==> src/rtl/sample_ctrl.sv <==
// Sample accumulator controller: edge-detected sample intake, 4-state sequencer, batch sum/close.
// Optional macro SAMPLE_CTRL_SAT_EN: accumulator saturates on carry-out instead of wrapping.
module sample_ctrl #(
  parameter int DATA_W = 16,
  parameter int ACC_W  = 26
) (
  input  logic              clk,
  input  logic              n_reset,
  input  logic              data_ready,
  input  logic [DATA_W-1:0] sample_data,
  input  logic              one_k_samples,
  output logic              cnt_up,
  output logic              modwait,
  output logic [ACC_W-1:0]  sum_out,
  output logic              batch_done,
  output logic              err,
  output logic              ovf
);

  typedef enum logic [1:0] {IDLE, LOAD, ADD, COUNT} state_t;

  state_t              state_reg, state_next;
  logic                dr_prev_reg, ok_prev_reg;
  logic                dr_rise, ok_rise;
  logic [DATA_W-1:0]   sample_reg;
  logic [ACC_W-1:0]    acc_reg, acc_next;
  logic [ACC_W:0]      add_full;
  logic [ACC_W-1:0]    add_res;
  logic                carry;

  always_ff @(posedge clk or negedge n_reset) begin
    if (!n_reset) begin
      dr_prev_reg <= 1'b0;
      ok_prev_reg <= 1'b0;
    end else begin
      dr_prev_reg <= data_ready;
      ok_prev_reg <= one_k_samples;
    end
  end

  assign dr_rise = data_ready & ~dr_prev_reg;
  assign ok_rise = one_k_samples & ~ok_prev_reg;

  always_ff @(posedge clk or negedge n_reset) begin
    if (!n_reset) state_reg <= IDLE;
    else          state_reg <= state_next;
  end

  always_comb begin
    state_next = state_reg;
    cnt_up     = 1'b0;
    modwait    = 1'b0;
    case (state_reg)
      IDLE:  if (dr_rise) state_next = LOAD;
      LOAD:  begin modwait = 1'b1; state_next = ADD; end
      ADD:   begin modwait = 1'b1; state_next = COUNT; end
      COUNT: begin modwait = 1'b1; cnt_up = 1'b1; state_next = IDLE; end
      default: state_next = IDLE;
    endcase
  end

  // One extra bit on the adder exposes the carry-out that drives ovf.
  assign add_full = {1'b0, acc_reg} + {{(ACC_W + 1 - DATA_W){1'b0}}, sample_reg};
  assign carry    = add_full[ACC_W];

`ifdef SAMPLE_CTRL_SAT_EN
  assign add_res = carry ? {ACC_W{1'b1}} : add_full[ACC_W-1:0];
`else
  assign add_res = add_full[ACC_W-1:0];
`endif

  assign acc_next = (state_reg == ADD) ? add_res : acc_reg;

  always_ff @(posedge clk or negedge n_reset) begin
    if (!n_reset) begin
      sample_reg <= '0;
      acc_reg    <= '0;
      sum_out    <= '0;
      batch_done <= 1'b0;
      err        <= 1'b0;
      ovf        <= 1'b0;
    end else begin
      if (dr_rise && state_reg == IDLE) sample_reg <= sample_data;
      if (dr_rise && state_reg != IDLE) err <= 1'b1;
      // A batch close takes the freshly added value when it lands on the ADD exit.
      if (ok_rise) begin
        sum_out    <= acc_next;
        acc_reg    <= '0;
        ovf        <= 1'b0;
        batch_done <= 1'b1;
      end else begin
        acc_reg    <= acc_next;
        batch_done <= 1'b0;
        if (state_reg == ADD && carry) ovf <= 1'b1;
      end
    end
  end

endmodule

==> config.mk <==
export PLATFORM = ihp-sg13g2
export DESIGN_NAME = sample_ctrl
export DESIGN_NICKNAME = d
export VERILOG_FILES = /design/src/rtl/sample_ctrl.sv
export SDC_FILE = /design/constraint.sdc
export NUM_CORES = 1
export LEC_CHECK = 0
export BUFFER_PORTS_ARGS = -buffer_cell sg13g2_buf_2
export CORE_UTILIZATION = 34
export CTS_CLUSTER_SIZE = 4
export DETAILED_ROUTE_END_ITERATION = 7
export PLACE_DENSITY = 0.54
export SLEW_MARGIN = 5
export SYNTH_ARGS = -nofsm -noshare
export SYNTH_HDL_FRONTEND = slang
export SYNTH_SLANG_ARGS = --single-unit
==> constraint.sdc <==
create_clock -name clk -period 1.85 [get_ports clk]
set_input_delay 0.2775 -clock clk [delete_from_list [all_inputs] [get_ports clk]]
set_output_delay 0.2775 -clock clk [all_outputs]
set_load 0.05 [all_outputs]
==> metrics.md, run 1 <==
| Metric | Value |
|---|---|
| Post-synthesis simple-gate area fraction | 19.80% |
| Metal2 Wirelength | 6983 um |
| Global Route Usage Sum | 5.819% |
| Flop2flop setup slack | 0.18 ns |
| Xor/xnor share of the synthesized area | 7.162% |
| Post-synthesis average cell area | 17.62 um^2 |
| Cell area after synthesis | 0.006891 mm^2 |
| Reg2reg path depth | 8 |
| Worst vdd ir | 0.01293 V |
| Worst hold start | one_k_samples |
| Hold Vio Cnt, Final | 0 |
| Routed via count | 3041 |
| Per-cell routed wire length | 26.37 um |
| Number of H-tree levels | 4 |
| Largest net degree at the start of global routing | 17 |
| Post-synth top cells | dfrbpq_1, nor2_1, nand2_1 |
| Core box area | 0.01987 mm^2 |
| First-pass GRT wire length | 20540 um |
| Synth-to-Final Area Change | 19.80% |
| Fmax | 597.1 MHz |
| Main flop type after synthesis | dfrbpq_1 |
| Iter 0 DRT Violations | 164 |
| Initial antenna violation count | 0 |
| Multiplexer share of the synthesized area | 4.739% |
| Count of cell types in the netlist | 35 |
| CTS tree | built |
| DR DRC count | 0 |
| Die height | 177.4 um |
| Worst EP required | 2.02 ns |
| Final Core Density | 41.54% |
| DIE AREA | 0.03146 mm^2 |
| Main combinational cell family by area after synthesis | simple AND/OR/NAND/NOR gates |
| Minimum clock period | 1.675 ns |
| Clock Latency Late Sink | 0.30 ns |
| Worst Hold End | ok_prev_reg |
| Largest area contributor in the netlist | dfrbpq_1 |
| RSZ-0062 raised after global routing | false |
| Crit path cell chain | a22oi_1 -> or4_1 -> a21o_2 -> a221oi_1 -> o21ai_1 -> a21oi_1 -> xnor2_1 -> o21ai_1 |
| Max-fanout violation count | 1 |
| Setup Skew | 0.007440 ns |
| Drt via density | 6.257 |
| Yosys reg bits | 75 |
| Vias in the first global route | 3182 |
| Pleak | 777.3 nW |
| Placer Congestion | 0.4748 |
| Hold Path Depth | 1 |
| CP endpoint kind | register |
| Die Wd | 177.4 um |
| Top cells by area, synth | dfrbpq_1, xnor2_1, o21ai_1, mux2_1, nor2_1 |
| CTS buffer count | 17 |
| Power per cell area | 845.6 mW/mm^2 |
| # setup viols final | 0 |
| Hold WC Path Type | input pin to register |
| Clk sinks | 75 |
| Ports | 51 |
| Status | complete, but fails checks |
| Syn_nets | 411 |
| Num rows | 37 |
| Routed WL | 12820 um |
| Max incr delay on CP | 0.29 ns |
| Slowest CP cell | a221oi_1 |
| PortBufs | 50 |
| Well Taps | 0 |
| Compound-Gate Fraction of Synth Area | 12.00% |
| Slew Viols, Final | 0 |
| Slew HR | 86.39% |
| WS Path Type | register to register |
| Cell count after synthesis | 391 |
| Synth top area share | 53.32% |
| Count leader, synth | dfrbpq_1 |
| Fraction of layout instances using a drive strength above 1 | 16.67% |
| FILL cells | 1222 |
| Reg clk slew, reported paths | 0.03 ns |
| R2R Path End | sum_out[16] |
| DRT Pass-1 Iters | 4 |
| Number of hold buffers added after cts | 0 |
| Routed wl Metal3 | 5564 um |
| Fin Setup TNS | 0 ns |
| Number of synthesis warnings | 1 |
| Area of the multi-input gates | 0.003014 mm^2 |
| WHS | 0.07418 ns |
| Remaining global-route overflow | 0 |
| CTS root buf | buf_8 |
| Crit-path most repeated cell | o21ai_1 |
| Antenna Cells | 0 |
| Crit start category | register |
| Max clock buf depth | 2 |
| Worst Path Arrival | 1.84 ns |
| Sequential cell area | 0.003678 mm^2 |
| Register area share after synthesis | 53.32% |
| Initial Util | 34.68% |
| Post-DRT Antenna Nets | 0 |
| Max_cap viols | 0 |
| R2R Path Start | acc_reg[1] |
| Worst-Margin Slew | 0.3412 ns |
| Nets | 503 |
| Tcrit/Tclk final | 90.53% |
| Metal4 wire length | 267 um |
| Failing checks | max-fanout violations |
| Crit path max fanout | 6 |
| Final HPWL DP | 9739 um |
## worst max-delay path by stage
stage	from	end	slack, ns	cells after the start
after CTS	sample_reg[2]	sum_out[10]	0.13	8
final	acc_reg[1]	sum_out[16]	0.18	8
after global placement	sample_reg[2]	sum_out[10]	0.20	8
after global routing	sample_reg[5]	sum_out[15]	0.0002	8
after detailed placement	sample_reg[2]	sum_out[10]	0.17	8
after floorplan	acc_reg[1]	sum_out[15]	0.35	9
## cell families after synthesis
family                 count (synthesis)
XOR/XNOR                              34
AND/OR/NAND/NOR                      158
multiplexers                          18
flip-flops                            75
buffers and inverters                 25
AO/OA/AOI/OAI                         81
## cells in the final DEF, fill, tap and decap left out, drive strengths merged
cell type,count
nor2b,3
nor2,45
or3,4
nor3,5
nand2b,4
nand2,44
dfrbpq,75
a22oi,6
or2,5
mux2,18
and3,3
a21oi,20
buf,103
or4,2
xnor2,24
inv,17
a21o,12
and2,9
xor2,10
nand4,4
a221oi,6
and4,1
o21ai,37
nand3,22
nand3b,3
nor4,4
## report_power, final
| group | switching [mW] | internal [mW] |
|---|---|---|
| sequential | 0.334 | 2.92 |
| clock | 0.548 | 1.30 |
| combinational | 1.11 | 0.773 |
## layer usage
| layer | GRT usage [%] | part of all wire [%] | vias up |
|---|---|---|---|
| Metal3 | 9.150 | 43 | 43 |
| Metal5 | 0 | 0 | - |
| Metal2 | 14.71 | 54 | 1397 |
| Metal1 | - | - | 1601 |
| Metal4 | 0 | 2.1 | 0 |
## layout make-up
type                            instances  share of cell area (%)
Clock buffer                           17                   9.077
Clock inverter                          5                  0.3297
Inverter                               12                  0.7912
Multi-Input combinational cell        291                   36.51
Sequential cell                        75                   44.55
Timing Repair Buffer                   86                   8.747
## critical path, delay by kind of cell (launching register included)
family | cells | cell delay [ns]
AO/OA/AOI/OAI | 6 | 0.97
AND/OR/NAND/NOR | 1 | 0.24
flip-flops | 1 | 0.22
XOR/XNOR | 1 | 0.11
## through the flow
step,area [um^2],instances,setup WS [ns],power (mW)
6_report,8256,486,0.1752,6.981
3_3_place_gp,7450,461,0.2028,5.118
2_1_floorplan,6891,391,0.3536,4.612
3_5_place_dp,7450,461,0.1734,5.154
4_1_cts,8226,483,0.1253,7.031
5_1_grt,8256,486,0.0002056,7.373
## what timing repair did
action	CTS	global route
gates resized for setup	0	3
setup buffers	0	3
setup endpoints to repair	0	7
(Power assumes the default switching activity.)
==> inputs of run 2 (changes only) <==
Settings changed: CORE_MARGIN from default to 25, HOLD_SLACK_MARGIN from default to 0.1.
==> metrics.md, run 2 (synthesis gave the netlist of run 1 again) <==
| Metric | Value |
|---|---|
| Fin Setup TNS | 0 ns (unchanged) |
| Largest net degree at the start of global routing | 17 (unchanged) |
| Well Taps | 0 (unchanged) |
| Worst-Margin Slew | 0.2955 ns (-0.04575 ns) |
| Num rows | 37 (unchanged) |
| Power per cell area | 840.4 mW/mm^2 (-0.62%) |
| Iter 0 DRT Violations | 86 (-48%) |
| Number of H-tree levels | 4 (unchanged) |
| Synth-to-Final Area Change | 20.12% |
| Fraction of layout instances using a drive strength above 1 | 16.22% (-0.44 points) |
| Worst EP required | 2.01 ns (about the same) |
| Commonest non-fill, non-tap cell in the layout | dfrbpq_1 |
| DR DRC count | 0 (unchanged) |
| Core box area | 0.01980 mm^2 (-0.34%) |
| Area of the multi-input gates | 0.003014 mm^2 (unchanged) |
| Initial antenna violation count | 0 (unchanged) |
| Worst vdd ir | 0.02352 V (+82%) |
| DP Area | 0.007450 mm^2 (unchanged) |
| Ports | 51 (unchanged) |
| Clk sinks | 75 (unchanged) |
| Metal4 wire length | 111 um (-58%) |
| Max_cap viols | 0 (unchanged) |
| Slew HR | 88.22% (+1.8 points) |
| Reg clk slew, reported paths | 0.03 ns (about the same) |
| Initial Util | 34.80% (+0.12 points) |
| CP endpoint kind | register |
| Vias in the first global route | 3061 (-3.8%) |
| Metal2 Wirelength | 6930 um (-0.76%) |
| FILL cells | 1200 (-1.8%) |
| Minimum clock period | 1.610 ns (-0.06495 ns) |
| Final HPWL DP | 9892 um (+1.6%) |
| RSZ-0062 raised after global routing | false |
| Placer Congestion | 0.4811 (+1.3%) |
| Post-DRT Antenna Nets | 0 (unchanged) |
| PortBufs | 50 (unchanged) |
| Global Route Usage Sum | 4.834% (-0.98 points) |
| Remaining global-route overflow | 0 (unchanged) |
| Crit path cell chain | a21o_1 -> a221oi_1 -> a21o_2 -> a221oi_1 -> buf_2 -> o21ai_1 -> a21oi_1 -> xnor2_1 -> o21ai_1 |
| Nets | 504 (+0.20%) |
| First-pass GRT wire length | 19880 um (-3.2%) |
| Max incr delay on CP | 0.21 ns (-0.08 ns) |
| Fmax | 621.2 MHz (+4.0%) |
| Most frequent cells in the layout | dfrbpq_1, buf_2, nor2_1 |
| WS Path Type | register to register |
| Design Area, Final | 0.008277 mm^2 (+0.26%) |
| DRT Pass-1 Iters | 4 (unchanged) |
| Slew Viols, Final | 0 (unchanged) |
| Drt via density | 6.090 (-2.7%) |
| Max-fanout violation count | 1 (unchanged) |
| DIE AREA | 0.03700 mm^2 (+18%) |
| Status | complete, but fails checks |
| CTS root buf | buf_8 |
| Max clock buf depth | 2 (unchanged) |
| Routed wl Metal3 | 5708 um (+2.6%) |
| Routed via count | 2966 (-2.5%) |
| Routed WL | 12750 um (-0.51%) |
| CTS tree | built |
| # setup viols final | 0 (unchanged) |
| Failing checks | max-fanout violations |
| Crit path max fanout | 8 (+2) |
| Crit start category | register |
| Die height | 192.4 um (+8.5%) |
| Pleak | 773.1 nW (-0.54%) |
| Slowest CP cell | dfrbpq_1 |
| Clock Latency Late Sink | 0.29 ns (about the same) |
| Hold Vio Cnt, Final | 0 (unchanged) |
| Setup Skew | 0.006112 ns (-0.001328 ns) |
| Die Wd | 192.4 um (+8.5%) |
| Tcrit/Tclk final | 87.02% (-3.5 points) |
| Flop2flop setup slack | 0.24 ns (+0.06 ns) |
| Worst Path Arrival | 1.77 ns (-0.07 ns) |
| Hold WC Path Type | input pin to register |
| CTS buffer count | 17 (unchanged) |
| Sequential cell area | 0.003674 mm^2 (about the same) |
| Per-cell routed wire length | 26.18 um (-0.71%) |
| Antenna Cells | 0 (unchanged) |
-- run 2: path summary, 6_finish.rpt --
check / cells after the start / to / from
hold / removal: 2 / sample_reg[3] / sample_data[3]
setup / recovery: 9 / sum_out[17] / sample_reg[2]
max in group asynchronous: 3 / sum_out[5] / n_reset
hold reg to reg: 2 / sum_out[5] / sum_out[5]
setup reg to reg: 9 / sum_out[17] / sample_reg[2]
min in group asynchronous: 2 / acc_reg[21] / n_reset
-- run 2: per-stage QoR --
stage / utilization [%] / total power, mW / hold WS [ns] / std cells / worst slack, ns
final: 41.80 / 6.956 / 0.1772 / 487 / 0.2402
after global routing: 41.80 / 7.326 / 0.1495 / 487 / 0.04397
after CTS: 41.70 / 7.017 / 0.1415 / 485 / 0.1430
after detailed placement: 37.62 / 5.143 / 0.2748 / 461 / 0.1578
after global placement: 37.62 / 5.111 / 0.2730 / 461 / 0.1952
after floorplan: - / 4.612 / 0.2871 / 391 / 0.3536
-- run 2: where the power goes --
part,switching (mW),internal (mW),total (mW)
Sequential,0.339,2.91,3.25
Combinational,1.10,0.770,1.87
Clock,0.535,1.30,1.84
Total,1.97,4.98,6.96
-- run 2: repair_timing --
item                       CTS  global route
hold endpoints to repair     2             0
hold buffers                 2             0
setup endpoints to repair    0             4
setup buffers                0             2
gates resized for setup      0             1
-- run 2: cell type report --
| cell class | instances | share of cell area [%] |
|---|---|---|
| clock inverter | 5 | 0.3288 |
| multi-input combinational | 291 | 36.41 |
| sequential | 75 | 44.39 |
| timing repair buffer | 87 | 9.031 |
| inverter | 12 | 0.7891 |
| clock buffer | 17 | 9.053 |
-- run 2: critical path, delay by kind of cell (launching register included) --
kind	cells	cell delay [ns]
DFF	1	0.21
AOI/OAI and AO/OA	7	1.01
buffers and inverters	1	0.12
xor gates and xnor gates	1	0.13
-- run 2: per-layer routing --
metal	share of wire, %	GRT usage [%]	vias to the layer above
Metal5	0	0	-
Metal4	0.87	0	0
Metal3	45	7.816	27
Metal2	54	11.97	1339
Metal1	-	-	1600
==> inputs of run 3 (changes only) <==
Settings changed: RECOVER_POWER from default to 25.
==> metrics.md, run 3 (synthesis gave the netlist of run 1 again) <==
| Metric | Value |
|---|---|
| Status | complete, but fails checks |
| Failing checks | max-fanout violations |
| CTS root buf | buf_8 |
| Remaining global-route overflow | 0 (unchanged) |
| Finished Layout Cells | 487 (unchanged) |
| Clock share of power | 26.4% (about the same) |
| Placed cells | 461 (unchanged) |
| Post-DRT Antenna Nets | 0 (unchanged) |
| Minimum clock period | 1.611 ns (+0.001051 ns) |
| Worst EP required | 2.01 ns (about the same) |
| Reg clk slew, reported paths | 0.03 ns (about the same) |
| Final HPWL DP | 9892 um (unchanged) |
| Max-fanout violation count | 1 (unchanged) |
| Tcrit/Tclk final | 87.07% (about the same) |
| Area of the multi-input gates | 0.003014 mm^2 (unchanged) |
| DR DRC count | 0 (unchanged) |
| Die Wd | 192.4 um (unchanged) |
| Worst vdd ir | 0.02353 V (about the same) |
| Largest net degree at the start of global routing | 17 (unchanged) |
| Die height | 192.4 um (unchanged) |
| Crit start category | register |
| Switching share of power | 28.37% (about the same) |
| Max clock buf depth | 2 (unchanged) |
| Initial Util | 34.80% (unchanged) |
| Worst Path Arrival | 1.77 ns (about the same) |
| RSZ-0062 raised after global routing | false |
| PortBufs | 50 (unchanged) |
| Antenna Cells | 0 (unchanged) |
| Hold Path Depth | 2 (unchanged) |
| Clk sinks | 75 (unchanged) |
| Commonest non-fill, non-tap cell in the layout | dfrbpq_1 |
| Most frequent cells in the layout | dfrbpq_1, buf_2, nor2_1 |
| Routed WL | 12760 um (about the same) |
| Iter 0 DRT Violations | 97 (+13%) |
| Vias in the first global route | 3061 (unchanged) |
| FILL cells | 1203 (+0.25%) |
| Metal4 Use GR | 0% (unchanged) |
| Placer Congestion | 0.4811 (unchanged) |
| Sequential cell area | 0.003674 mm^2 (unchanged) |
| CP endpoint kind | register |
| Drt via density | 6.068 (-0.37%) |
| Clock Latency Late Sink | 0.29 ns (about the same) |
| Core box area | 0.01980 mm^2 (unchanged) |
| Crit path max fanout | 8 (unchanged) |
| Flop pwr share | 46.8% (about the same) |
| Nets | 504 (unchanged) |
| Routed via count | 2955 (-0.37%) |
| DRT Pass-1 Iters | 4 (unchanged) |
| Power per cell area | 841.1 mW/mm^2 (about the same) |
| WS Path Type | register to register |
| First-pass GRT wire length | 19880 um (unchanged) |
| Psw | 1.973 mW (about the same) |
| Slew HR | 88.34% (+0.13 points) |
| Num rows | 37 (unchanged) |
| Max_cap viols | 0 (unchanged) |
| Hold WC Path Type | input pin to register |
| Logic pwr share | 26.8% (about the same) |
| Power Internal | 4.982 mW (about the same) |
| # setup viols final | 0 (unchanged) |
| Number of H-tree levels | 4 (unchanged) |
| Initial antenna violation count | 0 (unchanged) |
| Fin Setup TNS | 0 ns (unchanged) |
| Worst-Margin Slew | 0.2923 ns (-0.003190 ns) |
| Ports | 51 (unchanged) |
| GR Util Metal2 | 11.97% (unchanged) |
| Reg2reg path depth | 9 (unchanged) |
| Synth-to-Final Area Change | 20.01% (about the same) |
| Fraction of layout instances using a drive strength above 1 | 15.40% (-0.82 points) |
| CTS buffer count | 17 (unchanged) |
| Per-cell routed wire length | 26.19 um (about the same) |
| Metal3 Use GR | 7.816% (unchanged) |
| Setup Skew | 0.006284 ns (+0.0001719 ns) |
| DIE AREA | 0.03700 mm^2 (unchanged) |
| CTS tree | built |
| Global Route Usage Sum | 4.834% (unchanged) |
| Fmax | 620.8 MHz (about the same) |
| Well Taps | 0 (unchanged) |
| Slew Viols, Final | 0 (unchanged) |
| Busiest layer in global routing | Metal2 |
| Pleak | 772.8 nW (about the same) |
| Hold Vio Cnt, Final | 0 (unchanged) |
[run 3: worst max-delay path, stage by stage, from the launching register on]
cell and delay (ns):
dfrbpq_1 0.21, a21o_1 0.13, a221oi_1 0.20, a21o_2 0.21, a221oi_1 0.10, buf_2 0.12
o21ai_1 0.16, a21oi_1 0.12, xnor2_1 0.13, o21ai_1 0.09
[run 3: power by group through the flow]
stage / logic (mW) / clock network (mW) / registers (mW)
2_1_floorplan: 1.15 / 0 / 3.47
3_3_place_gp: 1.86 / 0 / 3.25
3_5_place_dp: 1.87 / 0 / 3.27
4_1_cts: 1.89 / 1.87 / 3.26
5_1_grt: 2.07 / 1.94 / 3.31
6_report: 1.87 / 1.84 / 3.25
[run 3: stage by stage]
stage | power (mW) | setup slack, ns | instance area [um^2] | hold slack, ns | utilization, %
after detailed placement | 5.143 | 0.1578 | 7450 | 0.2748 | 37.62
final | 6.956 | 0.2391 | 8270 | 0.1767 | 41.76
after floorplan | 4.612 | 0.3536 | 6891 | 0.2871 | -
after global routing | 7.325 | 0.04397 | 8270 | 0.1495 | 41.76
after global placement | 5.111 | 0.1952 | 7450 | 0.2730 | 37.62
after CTS | 7.017 | 0.1430 | 8259 | 0.1415 | 41.70
[run 3: per-layer routing]
layer | wire length, um | vias to the layer above
Metal2 | 6932 | 1337
Metal1 | - | 1600
Metal5 | 0 | -
Metal3 | 5754 | 18
Metal4 | 69 | 0
[run 3: repair_timing]
action | in CTS | in global routing
hold buffers | 2 | 0
endpoints found under the hold margin | 2 | 0
gates resized for setup | 0 | 1
setup buffers | 0 | 2
endpoints found under the setup margin | 0 | 4
[run 3: path summary, 6_finish.rpt]
kind	startpoint	endpoint	slack, ns
worst max-delay path	sample_reg[2]	sum_out[17]	0.24
worst min-delay path	sample_data[6]	sample_reg[6]	0.18
worst max register to register	sample_reg[2]	sum_out[17]	0.24
worst min register to register	sum_out[5]	sum_out[5]	0.28
max in group asynchronous	n_reset	sample_reg[14]	1.01
min in group asynchronous	n_reset	acc_reg[0]	0.40
[run 3: cell type report]
cell class | instances | area share [%]
Multi-Input combinational cell | 291 | 36.44
Timing Repair Buffer | 87 | 8.951
Sequential cell | 75 | 44.43
Clock buffer | 17 | 9.061
Clock inverter | 5 | 0.3291
Inverter | 12 | 0.7898
